**config.mk**
```make
export PLATFORM = asap7
export DESIGN_NAME = forward_scoreboard_flat
export DESIGN_NICKNAME = d
export VERILOG_FILES = /design/src/rtl/forward_scoreboard_pkg.sv /design/src/rtl/forward_scoreboard_if.sv /design/src/rtl/forward_scoreboard_fwd_port_match.sv /design/src/rtl/forward_scoreboard.sv /design/src/flat_wrapper.sv
export SDC_FILE = /design/constraint.sdc
export NUM_CORES = 1
export LEC_CHECK = 0
export BUFFER_PORTS_ARGS = -buffer_cell BUFx2_ASAP7_75t_R
export CAP_MARGIN = 20
export CORE_MARGIN = 1
export CORE_UTILIZATION = 40
export CORNER = TC
export DETAILED_ROUTE_END_ITERATION = 7
export GPL_TIMING_DRIVEN = 1
export HOLD_SLACK_MARGIN = 10.0
export PLACE_DENSITY_LB_ADDON = 0.08
export SETUP_SLACK_MARGIN = 50.0
export SYNTH_ARGS = -nofsm -noshare
export SYNTH_HDL_FRONTEND = slang
export SYNTH_HIERARCHICAL = 1
export SYNTH_MINIMUM_KEEP_SIZE = 0
export SYNTH_SLANG_ARGS = --single-unit
```
**constraint.sdc**
```tcl
# times in ps, capacitances in fF
create_clock -name clk -period 890 [get_ports clk]
set_input_delay 89 -clock clk [delete_from_list [all_inputs] [get_ports clk]]
set_output_delay 89 -clock clk [all_outputs]
set_load 1 [all_outputs]
```
**src/rtl/forward_scoreboard_pkg.sv**
```systemverilog
//==== forward_scoreboard_pkg: shared constants, slot flags and select-width helper (rev 1.0) ====
`default_nettype none

package forward_scoreboard_pkg;

  localparam int XZR           = 31;
  localparam int DEF_ADDRW     = 5;
  localparam int DEF_DEPTH     = 3;
  localparam int DEF_LOADSTAGE = 2;

  // Per-slot status bits; the destination address is held alongside in its own array.
  typedef struct packed {
    logic valid;
    logic isload;
  } slot_flags_t;

  function automatic int sel_width(input int depth);
    return (depth > 1) ? $clog2(depth) : 1;
  endfunction

endpackage

`default_nettype wire

```
**src/rtl/forward_scoreboard_if.sv**
```systemverilog
//==== forward_scoreboard_if: issue/operand/forward bundle between ID stage and scoreboard (rev 1.0) ====
`default_nettype none

interface forward_scoreboard_if #(
  parameter int NREAD = 2,
  parameter int ADDRW = 5,
  parameter int SELW  = 2
);
  logic                    issue_valid;
  logic                    issue_regwrite;
  logic                    issue_isload;
  logic [ADDRW-1:0]        issue_rd;
  logic                    flush;
  logic [NREAD*ADDRW-1:0]  rd_addr;
  logic [NREAD-1:0]        rd_used;
  logic [NREAD-1:0]        fwd_use;
  logic [NREAD*SELW-1:0]   fwd_src;
  logic                    stall;

  modport master (
    output issue_valid, issue_regwrite, issue_isload, issue_rd, flush, rd_addr, rd_used,
    input  fwd_use, fwd_src, stall
  );

  modport slave (
    input  issue_valid, issue_regwrite, issue_isload, issue_rd, flush, rd_addr, rd_used,
    output fwd_use, fwd_src, stall
  );
endinterface

`default_nettype wire

```
**src/rtl/forward_scoreboard_fwd_port_match.sv**
```systemverilog
//==== fwd_port_match: youngest-producer search for one read port over the tracked slots (rev 1.0) ====
`default_nettype none

module fwd_port_match
  import forward_scoreboard_pkg::*;
#(
  parameter int DEPTH     = DEF_DEPTH,
  parameter int ADDRW     = DEF_ADDRW,
  parameter int LOADSTAGE = DEF_LOADSTAGE,
  parameter int ZEROREG   = XZR,
  parameter int SELW      = sel_width(DEF_DEPTH)
) (
  input  logic [DEPTH-1:0]            slot_valid,
  input  logic [DEPTH-1:0]            slot_isload,
  input  logic [DEPTH-1:0][ADDRW-1:0] slot_rd,
  input  logic [ADDRW-1:0]            addr,
  output logic                        hit,
  output logic                        avail,
  output logic [SELW-1:0]             idx
);

  // Scan oldest to youngest so the last assignment is the youngest match.
  always_comb begin
    hit   = 1'b0;
    avail = 1'b0;
    idx   = '0;
    if (addr != ADDRW'(ZEROREG)) begin
      for (int k = DEPTH - 1; k >= 0; k--) begin
        if (slot_valid[k] && (slot_rd[k] == addr)) begin
          hit   = 1'b1;
          avail = !slot_isload[k] || ((k + 1) >= LOADSTAGE);
          idx   = SELW'(k);
        end
      end
    end
  end

endmodule

`default_nettype wire

```
**src/rtl/forward_scoreboard.sv**
```systemverilog
//==== forward_scoreboard: operand-forwarding and load-use hazard unit beside ID/EX (rev 1.0) ====
`default_nettype none

module forward_scoreboard
  import forward_scoreboard_pkg::*;
#(
  parameter int NREAD     = 2,
  parameter int ADDRW     = DEF_ADDRW,
  parameter int DEPTH     = DEF_DEPTH,
  parameter int LOADSTAGE = DEF_LOADSTAGE,
  parameter int ZEROREG   = XZR
) (
  input  logic          clk,
  input  logic          reset,
  forward_scoreboard_if.slave bus
);

  localparam int SELW = sel_width(DEPTH);

  slot_flags_t [DEPTH-1:0]     slot_flags;
  logic [DEPTH-1:0][ADDRW-1:0] slot_rd;
  logic [DEPTH-1:0]            slot_valid;
  logic [DEPTH-1:0]            slot_isload;

  logic [NREAD-1:0]            hit;
  logic [NREAD-1:0]            avail;
  logic [NREAD-1:0][SELW-1:0]  idx;
  logic [NREAD-1:0]            stall_req;
  logic [NREAD-1:0]            fwd_use_w;
  logic [NREAD*SELW-1:0]       fwd_src_w;
  logic                        stall_w;
  logic                        issue_ok;

  always_comb begin
    for (int k = 0; k < DEPTH; k++) begin
      slot_valid[k]  = slot_flags[k].valid;
      slot_isload[k] = slot_flags[k].isload;
    end
  end

  generate
    for (genvar p = 0; p < NREAD; p++) begin : g_port
      fwd_port_match #(
        .DEPTH     (DEPTH),
        .ADDRW     (ADDRW),
        .LOADSTAGE (LOADSTAGE),
        .ZEROREG   (ZEROREG),
        .SELW      (SELW)
      ) u_match (
        .slot_valid  (slot_valid),
        .slot_isload (slot_isload),
        .slot_rd     (slot_rd),
        .addr        (bus.rd_addr[p*ADDRW +: ADDRW]),
        .hit         (hit[p]),
        .avail       (avail[p]),
        .idx         (idx[p])
      );
    end
  endgenerate

  always_comb begin
    fwd_use_w = '0;
    fwd_src_w = '0;
    stall_req = '0;
    for (int p = 0; p < NREAD; p++) begin
      fwd_use_w[p] = hit[p] & avail[p];
      if (hit[p] && avail[p]) begin
        fwd_src_w[p*SELW +: SELW] = idx[p];
      end
      stall_req[p] = hit[p] & ~avail[p] & bus.rd_used[p];
    end
  end

  assign stall_w     = bus.issue_valid & (|stall_req);
  assign bus.fwd_use = fwd_use_w;
  assign bus.fwd_src = fwd_src_w;
  assign bus.stall   = stall_w;

  assign issue_ok = bus.issue_valid & ~stall_w & ~bus.flush & bus.issue_regwrite
                  & (bus.issue_rd != ADDRW'(ZEROREG));

  // A flush squashes both the issuing instruction and whatever is leaving slot 1.
  always_ff @(posedge clk) begin
    if (reset) begin
      slot_flags <= '0;
      slot_rd    <= '0;
    end else begin
      slot_flags[0].valid  <= issue_ok;
      slot_flags[0].isload <= issue_ok & bus.issue_isload;
      slot_rd[0]           <= bus.issue_rd;
      for (int k = 1; k < DEPTH; k++) begin
        slot_flags[k].valid  <= slot_flags[k-1].valid & ~((k == 1) & bus.flush);
        slot_flags[k].isload <= slot_flags[k-1].isload;
        slot_rd[k]           <= slot_rd[k-1];
      end
    end
  end

endmodule

`default_nettype wire

```
**src/flat_wrapper.sv**
```systemverilog
// flat-port wrapper written by rule: the top's interface ports become plain ports
module forward_scoreboard_flat import forward_scoreboard_pkg::*;
#(
  parameter int NREAD     = 2,
  parameter int ADDRW     = DEF_ADDRW,
  parameter int DEPTH     = DEF_DEPTH,
  parameter int LOADSTAGE = DEF_LOADSTAGE,
  parameter int ZEROREG   = XZR
)
  (clk, reset, bus_issue_valid, bus_issue_regwrite, bus_issue_isload, bus_issue_rd, bus_flush, bus_rd_addr, bus_rd_used, bus_fwd_use, bus_fwd_src, bus_stall);
  forward_scoreboard_if #(.NREAD(NREAD), .ADDRW(ADDRW), .SELW(2)) bus_i ();
  input  logic clk;
  input  logic reset;
  input wire logic [$bits(bus_i.issue_valid)-1:0] bus_issue_valid;
  input wire logic [$bits(bus_i.issue_regwrite)-1:0] bus_issue_regwrite;
  input wire logic [$bits(bus_i.issue_isload)-1:0] bus_issue_isload;
  input wire logic [$bits(bus_i.issue_rd)-1:0] bus_issue_rd;
  input wire logic [$bits(bus_i.flush)-1:0] bus_flush;
  input wire logic [$bits(bus_i.rd_addr)-1:0] bus_rd_addr;
  input wire logic [$bits(bus_i.rd_used)-1:0] bus_rd_used;
  output wire logic [$bits(bus_i.fwd_use)-1:0] bus_fwd_use;
  output wire logic [$bits(bus_i.fwd_src)-1:0] bus_fwd_src;
  output wire logic [$bits(bus_i.stall)-1:0] bus_stall;
  assign bus_i.issue_valid = bus_issue_valid;
  assign bus_i.issue_regwrite = bus_issue_regwrite;
  assign bus_i.issue_isload = bus_issue_isload;
  assign bus_i.issue_rd = bus_issue_rd;
  assign bus_i.flush = bus_flush;
  assign bus_i.rd_addr = bus_rd_addr;
  assign bus_i.rd_used = bus_rd_used;
  assign bus_fwd_use = bus_i.fwd_use;
  assign bus_fwd_src = bus_i.fwd_src;
  assign bus_stall = bus_i.stall;
  forward_scoreboard #(.NREAD(NREAD), .ADDRW(ADDRW), .DEPTH(DEPTH), .LOADSTAGE(LOADSTAGE), .ZEROREG(ZEROREG)) u_core (.clk(clk), .reset(reset), .bus(bus_i));
endmodule
```
==> results.rst, run 1 <==
.. list-table::
   :header-rows: 1

   * - Metric
     - Value
   * - Clock edge transition at the registers on the reported setup and hold paths
     - roughly 30 ps
   * - Mean routed wirelength per cell
     - ~1.4 µm
   * - Startpoint of the worst-slack reg-to-reg timing path
     - u_core/slot_rd[6]
   * - Data arrival time of the worst path
     - 366 ps
   * - CP startpoint kind
     - flip-flop
   * - Post-synthesis net count
     - about 170
   * - Number of sinks on the clock net
     - 19
   * - Run status
     - completed
   * - Req. time, crit path
     - about 800 ps
   * - Clock Latency Late Sink
     - 44 ps
   * - Row Count
     - 24
   * - Master cell of the clock root buffer
     - BUFx2_ASAP7_75t_R
   * - Iteration count of the initial detailed-routing pass
     - 2
   * - Standard cell with the maximum stage delay on the critical path
     - DFFHQNx1_ASAP7_75t_R
   * - Final Hold Slack
     - 53.2 ps
   * - Antenna violation net count after detailed routing
     - 0
   * - Switching Fraction
     - between 20% and 30%
   * - Floorplan die width
     - 8.68 µm
   * - Slew headroom
     - ~76%
   * - CTS tree
     - built
   * - Power per Cell Area
     - ~2300 nW/µm²
   * - Class of the tightest hold or removal check
     - flip-flop to flip-flop
   * - Worst Hold Depth
     - 1
   * - Number of vias after detailed routing
     - about 1200
   * - Count of warnings emitted by yosys
     - 35
   * - Delay contributed by the slowest stage of the critical path
     - approximately 61 ps
   * - Max Root-Sink Buffers
     - 2
   * - Share of final-layout standard cells stronger than drive strength 1
     - about two fifths
   * - Height of the chip
     - about 8.7 µm
   * - # DRC
     - 0
   * - Routed vias/inst
     - around 5.4
   * - Path depth of the worst reg2reg path
     - 8
   * - Worst-case clock skew
     - between 4 and 5 ps
   * - Design internal power
     - 36.1 µW
   * - Final critical path time including I/O delays and setup
     - ~450 ps
   * - Post-synthesis to final-layout area growth
     - 20.1%
   * - DR iter-0 viols
     - 6
   * - Mean Syn Cell Area
     - 0.120 µm²
   * - Period utilisation layout
     - about half
   * - Logic pwr share
     - between 20 and 25%
   * - Category of the worst setup path capture point
     - output port
   * - Largest fanout of any net on the critical path
     - 4
   * - Post-synthesis cell count
     - 148
   * - Detailed-route wire length
     - ~300 µm
   * - Die Area
     - roughly 75 µm²
   * - Crit-path cells
     - INVx1, XNOR2x1, OA211x2, AND4x2, OR2x2, AO21x1, INVx1, OA33x2, NOR2x1, BUFx2
   * - Worst Path Buf+Inv
     - 3
   * - Worst-margin pin slew
     - roughly 77 ps
   * - Leakage dissipation
     - ~0.018 µW
   * - Detailed-placement wirelength estimate
     - 278 µm
   * - Max-slew violation count
     - 0
   * - Pin count of the biggest net entering global routing
     - 14
   * - Total grt overflow
     - 0
   * - Highest Clock Rate
     - around 2200 MHz
   * - Unrepaired setup endpoints after global routing
     - false
   * - Placer Congestion
     - between 0.5 and 0.6
   * - Sequential power share
     - between 50% and 60%
   * - Layout Nets
     - ~200
   * - Post-synthesis instance area
     - about 18 µm²
   * - Final Hold Vio Count
     - 0
   * - Critical path depth in cells
     - 10
   * - Quantity of gates resized following cts
     - 0
   * - Design Power
     - ~48 µW
   * - Fin Setup TNS
     - 0 ps
   * - Global-route wire length before repair
     - about 530 µm
   * - Via count of the first global-routing pass
     - ~1200
   * - Relative contribution of the clock network to total power
     - between 20% and 30%
   * - Routed wl M3
     - 145 µm
   * - Family with the most delay on the worst path
     - compound AO/OA/AOI/OAI gates
   * - CP dominant cell by count
     - INVx1_ASAP7_75t_R
   * - Ant. Diodes
     - 0
   * - Net switching component of the power
     - about 12 µW
   * - TritonCTS Buffers
     - 3
   * - Number of buffers inserted by post-CTS setup repair
     - 0
   * - Starting density of the core
     - 41.4%
   * - Post-route core utilization
     - about half
   * - Boundary pin count
     - 30
   * - Level count of the clock H-tree
     - 1
   * - Floorplan core area
     - between 40 and 50 µm²
   * - Post-CTS Hold Buffers
     - 0
   * - Number of buffers added on ports
     - 29
   * - Filler cells
     - ~240
   * - Routed length on M4
     - 22 µm
   * - CP Launch Point
     - u_core/slot_rd[1]
   * - Launch instance of the worst min-delay path
     - u_core/slot_rd[2]
   * - Routed length on M2
     - 118 µm
   * - Worst-case vdd ir drop
     - ~0.00046 V
   * - Global router's overall resource usage
     - ~5.4%
   * - Number of max-capacitance violations reported
     - 0
   * - Total of endpoints with negative setup slack in the final report
     - 0
   * - Critical Setup Path Class
     - flip-flop to output port
[metrics by stage]
stage	instance area [µm²]	instances	worst slack [ps]
2_1_floorplan	17.8	148	511
3_3_place_gp	21.1	223	459
3_5_place_dp	21.1	223	455
4_1_cts	21.4	227	433
5_1_grt	21.4	227	421
6_report	21.4	227	435
[power by group through the flow]
stage	registers [µW]	clock network (µW)	logic (µW)
floorplan	27.4	0	7.41
global placement	27.4	0	10.5
detailed placement	27.4	0	10.5
CTS	26.4	11.8	10.5
global route	26.4	12.5	11.0
finish	26.4	11.6	10.5
[routing by layer]
metal | GRT usage, % | share of wire (%)
M4 | 1.94 | 7.2
M6 | 0 | 0
M2 | 10.9 | 38
M5 | 2.60 | 6.5
M3 | 11.0 | 47
M7 | 0 | 0
[final cells by class]
type	instances	area, µm²	share of cell area, %
multi-input cells	88	10.3	48.2
flip-flops and latches	19	5.54	25.9
repair buffers	29	2.11	9.87
inverters	39	1.75	8.17
well taps	48	1.40	6.54
clock buffers	4	0.292	1.36
[worst register-to-register path, stage by stage (launching register included)]
cell and delay, ps:
DFFHQNx1_ASAP7_75t_R 61, INVx1_ASAP7_75t_R 27, XNOR2x1_ASAP7_75t_R 27, AND4x1_ASAP7_75t_R 34, AND3x1_ASAP7_75t_R 34, OR2x2_ASAP7_75t_R 25, OA211x2_ASAP7_75t_R 30, OA33x2_ASAP7_75t_R 33
AND4x2_ASAP7_75t_R 36
[flip-flops by register name (all words and copies together) (netlist names)]
signal             cells
u_core/slot_rd        15
u_core/slot_flags      4
[worst paths after layout]
| check | to | slack (ps) |
|---|---|---|
| setup / recovery | bus_stall | 435 |
| hold / removal | u_core/slot_rd[7] | 53 |
| setup reg to reg | u_core/slot_flags[0] | 572 |
| hold reg to reg | u_core/slot_rd[7] | 53 |
[layout by cell type, fill, tap and decap left out, drive strengths merged]
master   n
AOI221   2
XOR2     2
OR3      1
DFFHQN  19
NOR2    14
BUF     33
OA222    2
AO21     2
AND3     9
XNOR2   20
OA211    6
AND4    11
OA33     1
INV     39
AND2     9
OR2      2
NAND2    5
OA21     2
(Power assumes the default switching activity.)
==> run 2, diff against run 1 <==
--- a/config.mk
+++ b/config.mk
@@ -5,6 +5,7 @@
 export SDC_FILE = /design/constraint.sdc
 export NUM_CORES = 1
 export LEC_CHECK = 0
+export ABC_AREA = 1
 export BUFFER_PORTS_ARGS = -buffer_cell BUFx2_ASAP7_75t_R
 export CAP_MARGIN = 20
 export CORE_MARGIN = 1
==> constraint.sdc (replaced) <==
# times in ps, capacitances in fF
create_clock -name clk -period 400 [get_ports clk]
set_input_delay 40 -clock clk [delete_from_list [all_inputs] [get_ports clk]]
set_output_delay 40 -clock clk [all_outputs]
set_load 1 [all_outputs]
==> results.rst, run 2 <==
.. list-table::
   :header-rows: 1

   * - Metric
     - Value
   * - Final Hold Vio Count
     - 0 (unchanged)
   * - Pin count of the biggest net entering global routing
     - 13 (-1)
   * - Critical Setup Path Class
     - flip-flop to output port
   * - Total of endpoints with negative setup slack in the final report
     - 0 (unchanged)
   * - Worst-case vdd ir drop
     - 0.00115 V (+150%)
   * - Flip-flop count of the largest register, all copies and words added
     - 15 (unchanged)
   * - CP startpoint kind
     - flip-flop
   * - Ant. Diodes
     - 0 (unchanged)
   * - # DRC
     - 0 (unchanged)
   * - Highest metal layer used by the detailed router
     - M5
   * - Fin worst setup slack
     - 49.5 ps (-386 ps)
   * - Master cell of the clock root buffer
     - BUFx2_ASAP7_75t_R
   * - Most common cell after layout, fill and taps aside
     - BUFx2_ASAP7_75t_R
   * - Post-synthesis to final-layout area growth
     - 26.9%
   * - Worst slack, placed
     - 84.1 ps (-370 ps)
   * - Total grt overflow
     - 0 (unchanged)
   * - Routed wl M3
     - 152 µm (+4.8%)
   * - Final critical path time including I/O delays and setup
     - roughly 350 ps
   * - Post-route core utilization
     - 53.8% (+4.0 points)
   * - Run status
     - completed
   * - Critical path depth in cells
     - 10 (unchanged)
   * - Worst-case clock skew
     - 4.38 ps (+0.350 ps)
   * - Req. time, crit path
     - 360 ps (-441 ps)
   * - Capture point of the worst reg-to-reg path
     - u_core/slot_flags[0]
   * - Data arrival time of the worst path
     - 311 ps (-55 ps)
   * - Post-synthesis instance area
     - 20.1 µm² (+13%)
   * - Share of final-layout standard cells stronger than drive strength 1
     - 49.0% (+7.1 points)
   * - Number of buffers added on ports
     - 29 (unchanged)
   * - Delay contributed by the slowest stage of the critical path
     - 64 ps (+3 ps)
   * - Global-route wire length before repair
     - 540 µm (+2.5%)
   * - Die Area
     - 82.6 µm² (+9.7%)
   * - Launch instance of the worst min-delay path
     - bus_issue_rd[2]
   * - Standard cell with the maximum stage delay on the critical path
     - DFFHQNx1_ASAP7_75t_R
   * - Mean routed wirelength per cell
     - 1.32 µm (-2.4%)
   * - Family with the most delay on the worst path
     - simple AND/OR/NAND/NOR gates
   * - Height of the chip
     - 9.09 µm (+4.7%)
   * - Number of sinks on the clock net
     - 19 (unchanged)
   * - Detailed-placement wirelength estimate
     - 280 µm (+0.72%)
   * - TritonCTS Buffers
     - 3 (unchanged)
   * - Registers with the highest flip-flop counts
     - u_core/slot_rd x15, u_core/slot_flags x4
   * - CP dominant cell by count
     - AOI21x1_ASAP7_75t_R
   * - Slack of the worst reg-to-reg path
     - 107 ps (-465 ps)
   * - Fin Setup TNS
     - 0 ps (unchanged)
   * - Slew headroom
     - 76.1% (+0.13 points)
   * - Clock edge transition at the registers on the reported setup and hold paths
     - 33 ps (+3 ps)
   * - Crit-path cells
     - INVx2, XNOR2x1, NAND2x1, NOR3x2, AND2x2, AOI21x1, INVx1, NAND3x1, AOI21x1, BUFx2
   * - Floorplan core area
     - 47.4 µm² (+10%)
   * - Iteration count of the initial detailed-routing pass
     - 2 (unchanged)
   * - Post-synthesis net count
     - 174 (+1.8%)
   * - Routed length on M2
     - 130 µm (+10%)
   * - Level count of the clock H-tree
     - 1 (unchanged)
   * - Filler cells
     - 245 (+2.5%)
   * - Unrepaired setup endpoints after global routing
     - true
   * - Worst Path Buf+Inv
     - 3 (unchanged)
   * - Global router's overall resource usage
     - 5.37% (-0.054 points)
   * - Worst Hold Path EP
     - u_core/slot_rd[2]
   * - Boundary pin count
     - 30 (unchanged)
   * - Routed vias/inst
     - 4.95 (-9.1%)
   * - Row Count
     - 25 (+4.2%)
   * - Number of vias after detailed routing
     - 1237 (+0.16%)
   * - Period utilisation layout
     - about 88%
   * - Startpoint of the worst-slack reg-to-reg timing path
     - u_core/slot_rd[1]
   * - Final Hold Slack
     - 12.4 ps (-40.8 ps)
   * - Category of the worst setup path capture point
     - output port
   * - Detailed-route wire length
     - 330 µm (+7.5%)
   * - Count of warnings emitted by yosys
     - 35 (unchanged)
   * - Power per Cell Area
     - 4930 nW/µm² (+120%)
   * - Starting density of the core
     - 42.4% (+0.97 points)
   * - Class of the tightest hold or removal check
     - input pin to flip-flop
   * - Worst Hold Depth
     - 2 (+1)
   * - Layout Nets
     - 224 (+10%)
   * - Path depth of the worst reg2reg path
     - 11 (+3)
   * - Leakage dissipation
     - 0.0215 µW (+22%)
   * - Worst-margin pin slew
     - 76.3 ps (-0.408 ps)
   * - Antenna violation net count after detailed routing
     - 0 (unchanged)
   * - Largest fanout of any net on the critical path
     - 4 (unchanged)
   * - Register with the highest flop count
     - u_core/slot_rd
   * - Floorplan die width
     - 9.09 µm (+4.7%)
   * - CTS tree
     - built
   * - Mean Syn Cell Area
     - 0.133 µm² (+10%)
   * - Placer Congestion
     - 0.495 (-7.9%)
   * - DR iter-0 viols
     - 5 (-1)
   * - Routed length on M4
     - 28 µm (+27%)
   * - Number of max-capacitance violations reported
     - 0 (unchanged)
   * - Post-synthesis cell count
     - 151 (+2.0%)
   * - Max Root-Sink Buffers
     - 2 (unchanged)
   * - Highest Clock Rate
     - approximately 2900 MHz
   * - Max-slew violation count
     - 0 (unchanged)
   * - Commonest non-fill, non-tap cells in the layout
     - BUFx2_ASAP7_75t_R (36), DFFHQNx1_ASAP7_75t_R (19), INVx1_ASAP7_75t_R (18), XNOR2x2_ASAP7_75t_R (18), NAND2x1_ASAP7_75t_R (15)
   * - Via count of the first global-routing pass
     - 1260 (+1.8%)
   * - Clock Latency Late Sink
     - 46 ps (+2 ps)
run 2: worst reg2reg max path, stage delays in order (launching register included):
cell	delay, ps
DFFHQNx1_ASAP7_75t_R	64
INVx2_ASAP7_75t_R	17
XNOR2x1_ASAP7_75t_R	26
NAND2x1_ASAP7_75t_R	20
NOR3x2_ASAP7_75t_R	21
AND2x2_ASAP7_75t_R	25
AOI21x1_ASAP7_75t_R	19
INVx1_ASAP7_75t_R	15
NAND3x1_ASAP7_75t_R	24
BUFx3_ASAP7_75t_R	25
NAND3x2_ASAP7_75t_R	13
NOR3x1_ASAP7_75t_R	12
run 2: layer usage:
layer	global-route usage, %	up-vias
M1	-	535
M2	11.2	631
M3	10.8	53
M4	1.96	18
M5	2.16	0
M6	0	0
M7	0	-
run 2: worst max path at each step:
stage | endpoint | start | slack, ps
after global routing | bus_stall | u_core/slot_rd[7] | 35
after floorplan | bus_stall | u_core/slot_rd[1] | 120
after detailed placement | bus_stall | u_core/slot_rd[1] | 84
after global placement | bus_stall | u_core/slot_rd[1] | 87
after CTS | bus_stall | u_core/slot_rd[0] | 50
final | bus_stall | u_core/slot_rd[1] | 49
run 2: final cells by class:
cell class,count,area [µm²],share of cell area (%)
clock buffers,4,0.423,1.66
inverters,27,1.36,5.32
multi-input cells,103,13.1,51.3
flip-flops and latches,19,5.54,21.7
well taps,50,1.46,5.72
repair buffers,47,3.63,14.2
run 2: report_power, final:
part	switching, µW	internal (µW)	total, µW
clock	16.9	18.2	35.0
sequential	1.24	57.4	58.7
combinational	15.5	16.4	32.0
run 2: stage by stage:
| stage | cells | instance area [µm²] | power, µW |
|---|---|---|---|
| after floorplan | 151 | 20.1 | 83.3 |
| after global placement | 228 | 23.4 | 90.4 |
| after detailed placement | 228 | 23.4 | 90.6 |
| after CTS | 247 | 25.2 | 126 |
| after global routing | 250 | 25.5 | 129 |
| final | 250 | 25.5 | 126 |
run 2: what timing repair did:
action	CTS	global route
resized for setup	8	0
hold buffers	3	1
pin swaps	7	4
setup endpoints to repair	1	1
setup buffers	12	2
endpoints found under the hold margin	3	1
